**config.mk**
```make
export PLATFORM = asap7
export DESIGN_NAME = vco_readout_dec
export DESIGN_NICKNAME = d
export VERILOG_FILES = /design/src/rtl/vco_readout_dec.sv
export SDC_FILE = /design/constraint.sdc
export NUM_CORES = 1
export LEC_CHECK = 0
export BUFFER_PORTS_ARGS = -buffer_cell BUFx3_ASAP7_75t_R
export CORE_MARGIN = 1
export CORE_UTILIZATION = 55
export CORNER = BC
export DETAILED_ROUTE_END_ITERATION = 8
export GPL_ROUTABILITY_DRIVEN = 0
export GPL_TIMING_DRIVEN = 0
export PLACE_DENSITY = 0.77
export SLEW_MARGIN = 40
export SYNTH_ARGS = -nofsm -noshare
export SYNTH_HDL_FRONTEND = slang
export SYNTH_SLANG_ARGS = --single-unit
```
**constraint.sdc**
```tcl
# times in ps, capacitances in fF
create_clock -name clk -period 320 [get_ports clk]
set_input_delay 64 -clock clk [delete_from_list [all_inputs] [get_ports clk]]
set_output_delay 64 -clock clk [all_outputs]
set_load 3 [all_outputs]
```
**src/rtl/vco_readout_dec.sv**
```systemverilog
// Ring-VCO quantiser readout: per-phase synchroniser, toggle popcount per sample,
// and a decimating saturating accumulator with sticky overflow.
module vco_readout_dec #(
  parameter int unsigned NPH   = 5,
  parameter int unsigned SYNC  = 2,
  parameter int unsigned CW    = $clog2(NPH + 1),
  parameter int unsigned DEC_W = 8,
  parameter int unsigned ACC_W = 16
) (
  input  logic             clk,
  input  logic             rst_n,
  input  logic             en,
  input  logic             clr,
  input  logic [NPH-1:0]   vco,
  input  logic [DEC_W-1:0] dec_ratio,
  output logic [CW-1:0]    qz,
  output logic             qz_vld,
  output logic [ACC_W-1:0] acc_out,
  output logic             acc_vld,
  output logic             ovf
);

  localparam int unsigned WCW = $clog2(SYNC + 1);
  localparam int unsigned SW  = ACC_W + 1;
  localparam int unsigned CNW = DEC_W + 1;

  typedef enum logic {WARM, RUN} state_t;

  state_t           state, state_nxt;
  logic [WCW-1:0]   wcnt, wcnt_nxt;
  logic             qz_vld_nxt;

  logic [NPH-1:0]   sync_q [SYNC];
  logic [NPH-1:0]   dly_q;
  logic [NPH-1:0]   edge_c;
  logic [CW-1:0]    pop_c;

  logic [ACC_W-1:0] acc;
  logic [DEC_W-1:0] cnt;
  logic [DEC_W-1:0] r_q;
  logic [DEC_W-1:0] r_eff_c;
  logic [SW-1:0]    sum_c;
  logic [ACC_W-1:0] sat_c;
  logic [CNW-1:0]   cnt_inc_c;
  logic             last_c;

  // Synchroniser chain plus one-cycle delay; shifts regardless of en.
  always_ff @(posedge clk or negedge rst_n) begin
    if (!rst_n) begin
      for (int k = 0; k < int'(SYNC); k++) sync_q[k] <= '0;
      dly_q <= '0;
    end else begin
      sync_q[0] <= vco;
      for (int k = 1; k < int'(SYNC); k++) sync_q[k] <= sync_q[k-1];
      dly_q <= sync_q[SYNC-1];
    end
  end

  assign edge_c = sync_q[SYNC-1] ^ dly_q;

  always_comb begin
    pop_c = '0;
    for (int i = 0; i < int'(NPH); i++) pop_c = pop_c + CW'(edge_c[i]);
  end

  // Warm-up FSM: state register.
  always_ff @(posedge clk or negedge rst_n) begin
    if (!rst_n) begin
      state <= WARM;
      wcnt  <= '0;
    end else begin
      state <= state_nxt;
      wcnt  <= wcnt_nxt;
    end
  end

  // Next state: stay in WARM for SYNC+1 edges so reset-zero flops cannot leak toggles.
  always_comb begin
    state_nxt = state;
    wcnt_nxt  = wcnt;
    if (state == WARM) begin
      if (wcnt == WCW'(SYNC)) begin
        state_nxt = RUN;
        wcnt_nxt  = '0;
      end else begin
        wcnt_nxt = wcnt + WCW'(1);
      end
    end
  end

  // Output decode.
  always_comb begin
    qz_vld_nxt = 1'b0;
    if (state == RUN) qz_vld_nxt = en;
  end

  always_ff @(posedge clk or negedge rst_n) begin
    if (!rst_n) begin
      qz     <= '0;
      qz_vld <= 1'b0;
    end else begin
      qz     <= en ? pop_c : '0;
      qz_vld <= qz_vld_nxt;
    end
  end

  // Window ratio is latched at window start; mid-window changes are ignored.
  always_comb begin
    r_eff_c = r_q;
    if (cnt == '0) r_eff_c = (dec_ratio == '0) ? DEC_W'(1) : dec_ratio;
  end

  assign sum_c     = {1'b0, acc} + SW'(qz);
  assign sat_c     = sum_c[ACC_W] ? '1 : sum_c[ACC_W-1:0];
  assign cnt_inc_c = {1'b0, cnt} + CNW'(1);
  assign last_c    = (cnt_inc_c == {1'b0, r_eff_c});

  always_ff @(posedge clk or negedge rst_n) begin
    if (!rst_n) begin
      acc     <= '0;
      cnt     <= '0;
      r_q     <= '0;
      acc_out <= '0;
      acc_vld <= 1'b0;
      ovf     <= 1'b0;
    end else if (clr) begin
      acc     <= '0;
      cnt     <= '0;
      acc_vld <= 1'b0;
      ovf     <= 1'b0;
    end else begin
      acc_vld <= 1'b0;
      if (qz_vld) begin
        if (cnt == '0) r_q <= r_eff_c;
        if (sum_c[ACC_W]) ovf <= 1'b1;
        if (last_c) begin
          acc_out <= sat_c;
          acc_vld <= 1'b1;
          acc     <= '0;
          cnt     <= '0;
        end else begin
          acc <= sat_c;
          cnt <= cnt_inc_c[DEC_W-1:0];
        end
      end
    end
  end

endmodule

```
Word-level counts from Yosys, hierarchy flattened
Cells that the tools add are included.
Storage, ports and cells
  register bits: 72
  input bits: 17
Cells by class
  add/sub/neg operators: 7
  equal/unequal tests: 2
  mux-type cells: 20
  bitwise logic cells: 2
  reductions and logical operators: 7
Operator list (number)
  $mux W16: 4
  $mux W8: 5
  $add A16 B3 Y17: 1
  $logic_not A8 Y1: 2
  $add A8 B1 Y9 const B: 1
  $eq A9 B8 Y1: 1
  $mux W1: 9
  $add A3 B1 Y3: 2
  $reduce_and A3 Y1: 2
  $xor A5 B5 Y5: 1
  $reduce_bool A2 Y1: 2
  $add A2 B1 Y3: 1
  $mux W3: 1
  $add A1 B1 Y2: 1
  $add A2 B1 Y2 const B: 1
  $eq A2 B2 Y1 const B: 1
  $mux W2: 1
  $reduce_and A2 Y1: 1
  $not A1 Y1: 1

Logic depth before layout (Yosys ltp)
Gate-level depths: netlist of run 1.
  depth after elaboration: 7
  depth in mapped cells: 11
  mapped depth without buffers: 9

Worst setup path before layout of run 1
OpenSTA, ideal clock, no wires.
  path kind: register -> register
  start: reg cnt[0]
  end: reg acc_out[9]
  setup time: 6.4 ps
  data arrival time: 286.0 ps
  data required time: 313.6 ps
  path slack: 27.6 ps
  cell stages (with the launch flop): 12
  buffers on the path: 4
  clock period less this slack: 292.4 ps
  path through: DFFASRHQNx1 -> BUFx6f -> OR5x1 -> OR3x1 -> BUFx6f -> XNOR2x1 -> XNOR2x2 -> AND5x1 -> BUFx3 -> BUFx3 -> AND4x1 -> AOI21x1
On the way
  longest elaborated chain between the ends: 4
  elaborated cells on any way between the ends: 5
Ends and longest elaborated chain
  from (decl): line 39  | logic [DEC_W-1:0] cnt;
  from (signal assigned): line 143  | cnt <= cnt_inc_c[DEC_W-1:0];
  branches (longest 2 deep; another with $add A8 B1 Y9)
  $eq A9 B8 Y1 *: line 116  | assign last_c = (cnt_inc_c == {1'b0, r_eff_c});
  $reduce_and A3 Y1 (no source line) *
  to (signal assigned): line 137  | acc_out <= sat_c;
  to (decl): line 18  | output logic [ACC_W-1:0] acc_out,
Every way passes the cells marked *.
A chain may end at the register's enable or synchronous reset.

Worst setup path after layout of run 1
  start: reg cnt[0]
  end: reg acc[15]
On the way
  longest elaborated chain between the ends: 6
  elaborated cells on any way between the ends: 7
Ends and longest elaborated chain
  branches (longest 2 deep; another with $add A8 B1 Y9)
  $eq A9 B8 Y1 *: line 116
  $mux W16 *: line 136  | if (last_c) begin
  $mux W16 *: line 133  | if (qz_vld) begin
  $mux W16 *: line 126  | end else if (clr) begin
  to (signal assigned): line 142  | acc <= sat_c;
  to (decl): line 38  | logic [ACC_W-1:0] acc;
Every way passes the cells marked *. The select of a mux whose other input is x is not followed.

==> results of run 1 <==
-- path summary, 6_finish.rpt --
check	startpoint	end	slack (ps)	cells after the start
setup / recovery	cnt[0]	acc[15]	5	10
hold / removal	vco[0]	sync_q[5]	10	1
setup reg to reg	cnt[0]	acc[15]	5	10
hold reg to reg	sync_q[7]	sync_q[2]	29	1
max in group asynchronous	rst_n	qz[1]	230	3
min in group asynchronous	rst_n	acc[9]	14	1
-- synthesized netlist by cell type (3+ instances only) --
cell / number
FAx1: 3
OR2x2: 8
AND2x2: 11
OR4x1: 7
AND4x1: 9
NAND3x1: 4
NOR2x1: 27
AO21x1: 27
AOI21x1: 17
DFFASRHQNx1: 72
INVx1: 56
OAI21x1: 8
OR5x1: 9
XOR2x2: 9
OR3x1: 38
BUFx2: 24
NAND2x1: 15
XNOR2x2: 20
BUFx3: 6
OAI22x1: 13
BUFx6f: 4
OA211x2: 8
AND5x1: 9
AO32x1: 6
OA21x2: 16
AOI221x1: 3
AND3x1: 12
-- cell families (layout without fill, tap and decap cells) --
logic type               count (synthesis)  in the layout
adder cells (fa/ha/maj)                  4              4
XOR/XNOR                                30             30
buffers and inverters                   90            148
flip-flops                              72             72
other                                    1             72
AND/OR/NAND/NOR                        151            151
AO/OA/AOI/OAI                          104            104
-- critical path, delay by kind of cell, from the launching register on --
| kind | cells | cell delay, ps |
|---|---|---|
| buffers and inverters | 3 | 61 |
| AOI/OAI and AO/OA | 3 | 77 |
| DFF | 1 | 45 |
| and+or+nand+nor | 4 | 112 |
-- final cells by class --
cell class,instances,area [um^2],share of cell area (%)
clock buffer,9,0.919,1.20
sequential,72,27.3,35.7
timing repair buffer,42,4.14,5.41
clock inverter,7,1.36,1.77
multi-input combinational,289,32.0,41.9
buffer,34,2.92,3.81
tie,72,3.15,4.12
tap,78,2.27,2.97
inverter,56,2.45,3.20
-- flip-flops by register name, summed over array words and instances, names as in the netlist --
| name | cells |
|---|---|
| acc | 16 |
| acc_out | 16 |
| sync_q | 10 |
| cnt | 8 |
| r_q | 8 |
| dly_q | 5 |
| qz | 3 |
| wcnt | 2 |
| acc_vld | 1 |
| ovf | 1 |
| qz_vld | 1 |
| state | 1 |
-- layer usage --
metal | up-vias | global-route usage, % | share of wire [%]
M4 | 43 | 3.02 | 9.1
M2 | 2573 | 20.1 | 36
M1 | 1732 | - | -
M5 | 0 | 2.17 | 2.3
M7 | - | 0 | 0
M3 | 266 | 20.1 | 52
M6 | 0 | 0 | 0
-- timing repair --
action / CTS / global route
endpoints found under the setup margin: 0 / 27
endpoints found under the hold margin: 0 / 0
resized for setup: 0 / 4
setup buffers: 0 / 3
-- per-stage QoR --
stage,power [W],setup WS [ps],instance area [um^2]
2_1_floorplan,0.000594,27.6,67.8
3_3_place_gp,0.000670,11.0,73.3
3_5_place_dp,0.000674,7.94,73.3
4_1_cts,0.000904,3.01,75.5
5_1_grt,0.000936,0.348,76.5
6_report,0.000907,4.87,76.5
-- where the power goes --
part / switching (W) / internal [W]
clock network: 0.000149 / 0.0000860
logic: 0.000176 / 0.000155
registers: 0.0000342 / 0.000308
total: 0.000358 / 0.000548
-- layout by cell type, fill, tap and decap left out, types with 7 or more instances in the layout --
cell and count:
OAI21x1 8, BUFx2 24, OA21x2 16, NOR2x1 27, AO21x1 27, INVx1 56
XNOR2x2 20, BUFx3 45, AOI21x1 17, NAND2x1 15, XOR2x2 9, OR5x1 7
AND4x1 9, AND2x2 11, OAI22x1 13, OA211x2 8, AND5x1 9, OR4x1 7
OR3x1 38, BUFx4 9, OR2x2 8, AND3x1 12, TIEHIx1 72, DFFASRHQNx1 72
==> flow_summary.rst, run 1 <==
.. list-table::
   :header-rows: 1

   * - Metric
     - Value
   * - Required time at the worst-slack endpoint
     - 356 ps
   * - Leak pwr
     - ~42 nW
   * - Library cell appearing most often on the critical path
     - OA211x2
   * - Port Buf Inserts
     - 37
   * - Routed wl M3
     - 645 um
   * - Cts-stage hold buffer count
     - 0
   * - DRC errors left
     - 0
   * - Cells along the critical path
     - BUFx6f > OR5x2 > OR3x1 > BUFx6f > OA211x2 > OA211x2 > AND2x2 > BUFx2 > NAND2x1 > OA211x2
   * - Post-Layout Cell Count
     - roughly 660
   * - Result of the run
     - complete, no violations
   * - Synthesized-area fraction occupied by ao, oa, aoi and oai cells
     - 18.6%
   * - Power density relative to cell area
     - 11900 nW/um^2
   * - Setup repair after global routing missed its margin
     - false
   * - Number of buffers created by CTS
     - 9
   * - Worst vdd ir
     - around 6100 uV
   * - Num Clock Sinks
     - 72
   * - Post-synth cell types
     - 35
   * - Clock transition at the registers of the reported paths
     - 22 ps
   * - Average footprint of a synthesized cell
     - approximately 0.14 um^2
   * - Post-route clock period utilization
     - 98.5%
   * - Final count of hold timing violations
     - 0
   * - Count of fill cells added during filler insertion
     - between 600 and 700
   * - Minimum hold slack
     - 10.2 ps
   * - Adder-cell share of the synthesized area
     - 1.15%
   * - Flip-flop and latch count after synthesis
     - 72
   * - Average routed wire per standard cell
     - around 1.9 um
   * - Final wirelength
     - 1.24 mm
   * - Xor and xnor fraction of the mapped netlist area
     - roughly 7.5%
   * - Die area
     - ~160 um^2
   * - Critical Path Start Type
     - flop
   * - Clk Latency, worst-skew pair
     - 49 ps
   * - Maximum fanout encountered on the critical timing path
     - 10
   * - First-pass GRT wire length
     - about 2.0 mm
   * - Main combinational cell family by area after synthesis
     - simple AND/OR/NAND/NOR gates
   * - Most used DFF post-synth
     - DFFASRHQNx1
   * - TritonCTS clock tree
     - done
   * - Post-synthesis instance area
     - 64.6 um^2
   * - Combined global-route utilization of all metal layers
     - about a tenth
   * - Worst hold path type
     - input pin to flop
   * - Die Span X
     - 12.8 um
   * - M2 Routed Length
     - about 450 um
   * - First DRT Iteration DRCs
     - 90
   * - Starting utilization of the core area
     - 56.8%
   * - Number of iterations in the first detailed-routing pass
     - 4
   * - Worst slew margin relative to its limit
     - 82.2%
   * - Final Core Density
     - 67.3%
   * - Ports placed on the boundary
     - 39
   * - Vias per Instance
     - 7.00
   * - Layout Area Growth over Synthesis
     - 18.4%
   * - GRT Residual Overflow
     - 0
   * - Nature of the critical path endpoint
     - flop
   * - CTS Root Buffer Type
     - BUFx4
   * - Arrival time of the worst setup path
     - around 350 ps
   * - Detailed placement HPWL
     - 889 um
   * - Delay contributed by the slowest stage of the critical path
     - between 40 and 50 ps
   * - Count of maximum capacitance violations
     - 0
   * - Shortest clock period the worst path allows after layout
     - about 320 ps
   * - Synth Instances
     - between 400 and 500
   * - Number of placed cells counting well taps
     - 638
   * - Max Clock Skew
     - a little over 4 ps
   * - Count of antenna-violating nets left after detailed routing
     - 0
   * - Setup total negative slack
     - 0 ps
   * - Cell types with the largest area share after synthesis
     - DFFASRHQNx1 42%, OR3x1 5.1%, XNOR2x2 5.0%
   * - Vias in the first global route
     - about 4300
   * - Share of synthesized area occupied by flip-flops and latches
     - 42.2%
   * - Area leader, netlist
     - DFFASRHQNx1
   * - Synth async-reset ratio
     - 100%
   * - Count of standard-cell rows
     - 39
   * - Detail Route M4 WL
     - roughly 110 um
   * - Fraction of the mapped netlist area in simple logic gates
     - 22.3%
   * - Number of nets in the layout
     - 596
   * - Pins Over Slew Limit
     - 0
   * - Slowest CP cell
     - DFFASRHQNx1
   * - Achievable frequency
     - 3.17 GHz
   * - Number of warnings printed during yosys synthesis
     - 1
   * - Floorplan die height
     - 12.8 um
   * - Area share of the leading cell type in the synthesized netlist
     - 42.2%
   * - H-tree levels
     - 3
   * - Count of inserted antenna diode cells
     - 0
   * - Fraction of layout cells with a size suffix above 1
     - between 20 and 30%
   * - Pin slew with the least headroom to its limit
     - 57.0 ps
   * - Critical path class
     - flop to flop
   * - Routed via count
     - 4614
   * - Worst-case clock buffer depth
     - 2
   * - Endpoints failing setup
     - 0
   * - Pin count of the biggest net entering global routing
     - between 70 and 80
   * - Core outline area
     - 114 um^2
(Power assumes the default switching activity.)
==> run 2: changes to the inputs <==
--- a/config.mk
+++ b/config.mk
@@ -13,6 +13,7 @@
 export GPL_ROUTABILITY_DRIVEN = 0
 export GPL_TIMING_DRIVEN = 0
 export PLACE_DENSITY = 0.77
+export RECOVER_POWER = 25
 export SLEW_MARGIN = 40
 export SYNTH_ARGS = -nofsm -noshare
 export SYNTH_HDL_FRONTEND = slang
==> run 2 against run 1 <==
Net effect: sequential share of layout area is 0.16 points higher; core utilization fell by 0.29 points; register-to-register slack about the same; setup slack unchanged; fmax unchanged; die area did not move; largest power group unchanged; combinational power hardly changed; critical path depth did not move.
==> flow_summary.rst, run 2 (synthesized netlist as in run 1, its figures left out) <==
.. list-table::
   :header-rows: 1

   * - Metric
     - Value
   * - Setup repair after global routing missed its margin
     - false
   * - Die area
     - 165 um^2 (unchanged)
   * - Detailed placement HPWL
     - 889 um (unchanged)
   * - Leading cell types in the layout, fill and taps excluded
     - 72 x DFFASRHQNx1, 72 x TIEHIx1, 56 x INVx1
   * - Max Clock Skew
     - 4.04 ps (-0.00425 ps)
   * - Starting utilization of the core area
     - 56.8% (unchanged)
   * - Area taken by multi-input logic gates
     - 32.0 um^2 (unchanged)
   * - Switching share of power
     - 39.6% (+0.061 points)
   * - Power density relative to cell area
     - 11900 nW/um^2 (+0.23%)
   * - Number of iterations in the first detailed-routing pass
     - 4 (unchanged)
   * - Largest registers
     - acc (16), acc_out (16), sync_q (10)
   * - Result of the run
     - complete, no violations
   * - Final wirelength
     - 1.24 mm (unchanged)
   * - Leak pwr
     - 41.3 nW (-0.99%)
   * - Sequential cell fraction of total power
     - 37.8% (about the same)
   * - GRT Residual Overflow
     - 0 (unchanged)
   * - Ports placed on the boundary
     - 39 (unchanged)
   * - Slowest CP cell
     - DFFASRHQNx1
   * - Combinational cell fraction of total power
     - 36.3% (about the same)
   * - Sequential cell area in the final layout
     - 27.3 um^2 (unchanged)
   * - Count of inserted antenna diode cells
     - 0 (unchanged)
   * - H-tree levels
     - 3 (unchanged)
   * - Setup total negative slack
     - 0 ps (unchanged)
   * - Arrival time of the worst setup path
     - 351 ps (about the same)
   * - Num Clock Sinks
     - 72 (unchanged)
   * - Clk pwr share
     - 25.9% (about the same)
   * - Count of fill cells added during filler insertion
     - 619 (+1.1%)
   * - Critical Path Start Type
     - flop
   * - Combined global-route utilization of all metal layers
     - 9.30% (unchanged)
   * - Internal power
     - 0.000547 W (-0.31%)
   * - Floorplan die height
     - 12.8 um (unchanged)
   * - Pin slew with the least headroom to its limit
     - 98.0 ps (+41.0 ps)
   * - Routed via count
     - 4610 (-0.087%)
   * - Number of buffers created by CTS
     - 9 (unchanged)
   * - Worst hold path type
     - input pin to flop
   * - Vias per Instance
     - 7.00 (about the same)
   * - Shortest clock period the worst path allows after layout
     - 315 ps (unchanged)
   * - Maximum fanout encountered on the critical timing path
     - 10 (unchanged)
   * - Count of antenna-violating nets left after detailed routing
     - 0 (unchanged)
   * - Vias in the first global route
     - 4265 (unchanged)
   * - Delay contributed by the slowest stage of the critical path
     - 45 ps (about the same)
   * - Endpoints failing setup
     - 0 (unchanged)
   * - Worst vdd ir
     - 6090 uV (-0.55%)
   * - Nature of the critical path endpoint
     - flop
   * - Core outline area
     - 114 um^2 (unchanged)
   * - CTS Root Buffer Type
     - BUFx4
   * - Achievable frequency
     - 3.17 GHz (unchanged)
   * - Count of standard-cell rows
     - 39 (unchanged)
   * - Minimum hold slack
     - 11.1 ps (+0.853 ps)
   * - Post-route clock period utilization
     - 98.5% (unchanged)
   * - Pin count of the biggest net entering global routing
     - 73 (unchanged)
   * - Count of maximum capacitance violations
     - 0 (unchanged)
   * - Cts-stage hold buffer count
     - 0 (unchanged)
   * - Cells along the critical path
     - BUFx6f > OR5x2 > OR3x1 > BUFx6f > OA211x2 > OA211x2 > AND2x2 > BUFx2 > NAND2x1 > OA211x2
   * - Clk Latency, worst-skew pair
     - 49 ps (about the same)
   * - First-pass GRT wire length
     - 1.98 mm (unchanged)
   * - Die Span X
     - 12.8 um (unchanged)
   * - Worst slew margin relative to its limit
     - 69.4% (-13 points)
   * - Post-route cell area
     - 76.2 um^2 (-0.44%)
   * - Average routed wire per standard cell
     - 1.88 um (unchanged)
   * - Port Buf Inserts
     - 37 (unchanged)
   * - Fraction of layout cells with a size suffix above 1
     - 29.3% (unchanged)
   * - Layout Area Growth over Synthesis
     - 17.9%
   * - TritonCTS clock tree
     - done
   * - Required time at the worst-slack endpoint
     - 356 ps (about the same)
   * - First DRT Iteration DRCs
     - 90 (unchanged)
   * - Critical path class
     - flop to flop
   * - Final count of hold timing violations
     - 0 (unchanged)
   * - Worst-case clock buffer depth
     - 2 (unchanged)
   * - DRC errors left
     - 0 (unchanged)
   * - Cell area after placement
     - 73.3 um^2 (unchanged)
   * - Library cell appearing most often on the critical path
     - OA211x2
   * - Pins Over Slew Limit
     - 0 (unchanged)
   * - Net switching power of the design
     - 0.000358 W (about the same)
   * - Number of nets in the layout
     - 596 (unchanged)
   * - Clock transition at the registers of the reported paths
     - 22 ps (about the same)
## run 2: changes by cell type in the layout (fill, tap and decap cells not counted)
cell,previous run,this run
BUFx16f,2,1
BUFx2,24,31
BUFx3,45,39
## run 2: area by class of cell
type	count	area share, %
tie	72	4.13
clock inverter	7	1.78
buffer	34	3.83
timing repair buffer	42	4.99
clock buffer	9	1.21
inverter	56	3.21
tap	78	2.99
sequential	72	35.8
multi-input combinational	289	42.0
## run 2: metal layers
metal | up-vias | part of all wire, % | GRT usage [%] | wire length [um]
M7 | - | 0 | 0 | 0
M6 | 0 | 0 | 0 | 0
M5 | 0 | 2.3 | 2.17 | 28
M4 | 43 | 8.9 | 3.02 | 110
M3 | 262 | 52 | 20.1 | 645
M2 | 2573 | 37 | 20.1 | 453
M1 | 1732 | - | - | -
## run 2: critical path: cells and delay by family, from the launching register on
family / cells / cell delay, ps
compound gates: 3 / 77
buf+inv: 3 / 61
flops: 1 / 45
simple gates: 4 / 112
## run 2: power groups by stage
| stage | Clock, W | Combinational, W | Sequential (W) |
|---|---|---|---|
| 6_report | 0.000235 | 0.000329 | 0.000342 |
| 5_1_grt | 0.000248 | 0.000342 | 0.000344 |
| 4_1_cts | 0.000237 | 0.000325 | 0.000343 |
| 3_5_place_dp | 0 | 0.000324 | 0.000350 |
| 3_3_place_gp | 0 | 0.000320 | 0.000349 |
| 2_1_floorplan | 0 | 0.000248 | 0.000346 |
## run 2: worst paths after layout
path | cells after the start | slack (ps) | end | from
setup / recovery | 10 | 5 | acc[15] | cnt[0]
hold / removal | 1 | 11 | sync_q[5] | vco[0]
setup reg to reg | 10 | 5 | acc[15] | cnt[0]
hold reg to reg | 1 | 29 | sync_q[2] | sync_q[7]
max in group asynchronous | 3 | 187 | qz[1] | rst_n
min in group asynchronous | 1 | 18 | acc[9] | rst_n
## run 2: what timing repair did
action / in CTS / in global routing
endpoints found under the setup margin: 0 / 27
setup buffers: 0 / 3
gates resized for setup: 0 / 4
## run 2: per-stage QoR
step	total power, W	setup slack [ps]	cells	utilization (%)
after floorplan	0.000594	27.6	523	-
after global placement	0.000670	11.0	638	64.4
after detailed placement	0.000674	7.94	638	64.4
after CTS	0.000904	3.01	654	66.4
after global routing	0.000934	0.348	659	67.0
final	0.000905	4.87	659	67.0
==> run 3: changes to the inputs <==
--- a/config.mk
+++ b/config.mk
@@ -6,13 +6,15 @@
 export NUM_CORES = 1
 export LEC_CHECK = 0
 export BUFFER_PORTS_ARGS = -buffer_cell BUFx3_ASAP7_75t_R
+export CELL_PAD_IN_SITES_DETAIL_PLACEMENT = 1
+export CELL_PAD_IN_SITES_GLOBAL_PLACEMENT = 2
 export CORE_MARGIN = 1
-export CORE_UTILIZATION = 55
+export CORE_UTILIZATION = 41
 export CORNER = BC
 export DETAILED_ROUTE_END_ITERATION = 8
 export GPL_ROUTABILITY_DRIVEN = 0
 export GPL_TIMING_DRIVEN = 0
-export PLACE_DENSITY = 0.77
+export PLACE_DENSITY = 0.82
 export RECOVER_POWER = 25
 export SLEW_MARGIN = 40
 export SYNTH_ARGS = -nofsm -noshare
==> run 3 against run 2 <==
Net effect: cell count increased by 2.6%; global-route usage decreased by 0.87 points; routed wire length increased by 13%; clock skew decreased by 0.21 ps; clock power increased by 2%; power increased by 0.60%; sequential cell count unchanged; die area increased by 28%; hold slack got worse by 0.54 ps; via count increased by 0.26%; setup slack improved by 4.4 ps; largest cell class unchanged.
==> flow_summary.rst, run 3 (synthesized netlist as in run 1, its figures left out) <==
.. list-table::
   :header-rows: 1

   * - Metric
     - Value
   * - Result of the run
     - complete, no violations
   * - Critical path class
     - flop to flop
   * - Final count of hold timing violations
     - 0 (unchanged)
   * - Beginning of the worst register-to-register path
     - cnt[0]
   * - Leak pwr
     - 41.7 nW (+1.1%)
   * - H-tree levels
     - 3 (unchanged)
   * - Num Clock Sinks
     - 72 (unchanged)
   * - Combined global-route utilization of all metal layers
     - 8.44% (-0.87 points)
   * - CTS Root Buffer Type
     - BUFx4
   * - First DRT Iteration DRCs
     - 89 (-1.1%)
   * - Cts-stage hold buffer count
     - 0 (unchanged)
   * - Layout Area Growth over Synthesis
     - 19.2%
   * - Number of buffers created by CTS
     - 9 (unchanged)
   * - Worst slew margin relative to its limit
     - 77.5% (+8.1 points)
   * - Count of antenna-violating nets left after detailed routing
     - 0 (unchanged)
   * - Floorplan die height
     - 14.6 um (+13%)
   * - Vias per Instance
     - 6.84 (-2.3%)
   * - Pin count of the biggest net entering global routing
     - 73 (unchanged)
   * - Count of maximum capacitance violations
     - 0 (unchanged)
   * - Clock transition at the registers of the reported paths
     - 21 ps (about the same)
   * - Detailed placement HPWL
     - 1.02 mm (+15%)
   * - Hold Path Origin
     - vco[4]
   * - Number of placed cells counting well taps
     - 652 (+2.2%)
   * - Largest registers
     - acc (16), acc_out (16), sync_q (10)
   * - Endpoints failing setup
     - 0 (unchanged)
   * - Start point of the critical path
     - cnt[0]
   * - Clk Latency, worst-skew pair
     - 50 ps (about the same)
   * - Final wirelength
     - 1.40 mm (+13%)
   * - Max Clock Skew
     - 3.83 ps (-0.208 ps)
   * - Number of iterations in the first detailed-routing pass
     - 4 (unchanged)
   * - Ports placed on the boundary
     - 39 (unchanged)
   * - Count of standard-cell rows
     - 46 (+18%)
   * - Average routed wire per standard cell
     - 2.08 um (+11%)
   * - Leading cell types in the layout, fill and taps excluded
     - 72 x DFFASRHQNx1, 72 x TIEHIx1, 56 x INVx1
   * - Slowest CP cell
     - DFFASRHQNx1
   * - Shortest clock period the worst path allows after layout
     - 311 ps (-4.41 ps)
   * - Power density relative to cell area
     - 11800 nW/um^2 (-0.50%)
   * - Achievable frequency
     - 3.22 GHz (+1.4%)
   * - Worst-case clock buffer depth
     - 2 (unchanged)
   * - Delay contributed by the slowest stage of the critical path
     - 45 ps (about the same)
   * - First-pass GRT wire length
     - 2.27 mm (+14%)
   * - TritonCTS clock tree
     - done
   * - Pin slew with the least headroom to its limit
     - 72.0 ps (-26.0 ps)
   * - Fraction of layout cells with a size suffix above 1
     - 29.8% (+0.53 points)
   * - Post-route clock period utilization
     - 97.1% (-1.4 points)
   * - Port Buf Inserts
     - 37 (unchanged)
   * - GRT Residual Overflow
     - 0 (unchanged)
   * - Starting utilization of the core area
     - 41.5% (-15 points)
   * - Post-Layout Cell Count
     - 676 (+2.6%)
   * - Critical Path Start Type
     - flop
   * - Routed via count
     - 4622 (+0.26%)
   * - Worst hold path type
     - input pin to flop
   * - Worst vdd ir
     - 2620 uV (-57%)
   * - Kind of cell adding the most delay to the critical path
     - compound AO/OA/AOI/OAI gates
   * - Pins Over Slew Limit
     - 0 (unchanged)
   * - Die area
     - 212 um^2 (+28%)
   * - Cells along the critical path
     - BUFx6f > OR5x1 > OR3x1 > BUFx6f > OA211x2 > OA211x2 > AND2x2 > BUFx2 > AO21x1 > OAI22x1
   * - Required time at the worst-slack endpoint
     - 355 ps (about the same)
   * - Vias in the first global route
     - 4540 (+6.4%)
   * - Die Span X
     - 14.6 um (+13%)
   * - Count of inserted antenna diode cells
     - 0 (unchanged)
   * - Count of fill cells added during filler insertion
     - 1055 (+70%)
   * - Sequential cell area in the final layout
     - 27.3 um^2 (unchanged)
   * - Maximum fanout encountered on the critical timing path
     - 10 (unchanged)
   * - Number of nets in the layout
     - 599 (+0.50%)
   * - Worst path buffer plus inverter count
     - 3 (unchanged)
   * - Core outline area
     - 156 um^2 (+37%)
   * - Nature of the critical path endpoint
     - flop
   * - Area taken by multi-input logic gates
     - 32.0 um^2 (about the same)
   * - Setup repair after global routing missed its margin
     - false
   * - Arrival time of the worst setup path
     - 345 ps (-6 ps)
   * - DRC errors left
     - 0 (unchanged)
   * - Setup total negative slack
     - 0 ps (unchanged)
## run 3: cell types whose count changed in the layout (fill, tap and decap cells not counted), sizes merged
cell     previous run  this run
BUF                85        88
CKINVDC             3         4
INV                60        59
## run 3: area by class of cell
cell class | count | share of cell area [%]
Buffer | 34 | 3.75
Tap cell | 92 | 3.48
Tie cell | 72 | 4.09
Multi-Input combinational cell | 289 | 41.6
Timing Repair Buffer | 45 | 5.28
Inverter | 56 | 3.18
Sequential cell | 72 | 35.4
Clock buffer | 9 | 1.19
Clock inverter | 7 | 2.01
## run 3: repair_timing
item / CTS / global route
setup endpoints to repair: 0 / 33
gates resized for setup: 0 / 4
setup buffers: 0 / 6
## run 3: path summary, 6_finish.rpt
path / end / slack [ps] / depth (start not counted)
min in group asynchronous: acc[10] / 18 / 1
max: cnt[5] / 9 / 10
max in group asynchronous: r_q[3] / 194 / 3
min: sync_q[9] / 11 / 1
min reg2reg: sync_q[0] / 30 / 1
max reg2reg: cnt[5] / 9 / 10
## run 3: where the power goes
| part | internal, W | switching, W | leakage (nW) | total (W) |
|---|---|---|---|---|
| registers | 0.000308 | 0.0000340 | 7.95 | 0.000342 |
| clock network | 0.0000856 | 0.000153 | 1.26 | 0.000239 |
| logic | 0.000152 | 0.000178 | 32.5 | 0.000330 |
| total | 0.000546 | 0.000365 | 41.7 | 0.000910 |
## run 3: routing by layer
metal | global-route usage, % | vias to the layer above | wire (um) | part of all wire (%)
M7 | 0 | - | 0 | 0
M6 | 0 | 0 | 0 | 0
M5 | 2.51 | 0 | 32 | 2.3
M4 | 2.07 | 36 | 82 | 5.8
M3 | 17.9 | 184 | 740 | 53
M2 | 18.4 | 2666 | 547 | 39
M1 | - | 1736 | - | -
## run 3: per-stage QoR
step	total power [W]	hold slack [ps]	area, um^2	utilization, %	setup WS (ps)
finish	0.000910	10.5	77.0	49.5	9.28
global route	0.000944	5.74	77.0	49.5	1.18
CTS	0.000913	8.25	76.1	48.9	2.68
detailed placement	0.000679	31.7	73.7	47.3	6.16
global placement	0.000674	31.1	73.7	47.3	7.38
floorplan	0.000594	30.8	67.8	-	27.6
## run 3: worst register-to-register path, delay by kind of cell (launching register included)
family | cells | stage delay, ps
simple gates | 3 | 87
flops | 1 | 45
compound gates | 4 | 101
buf+inv | 3 | 63
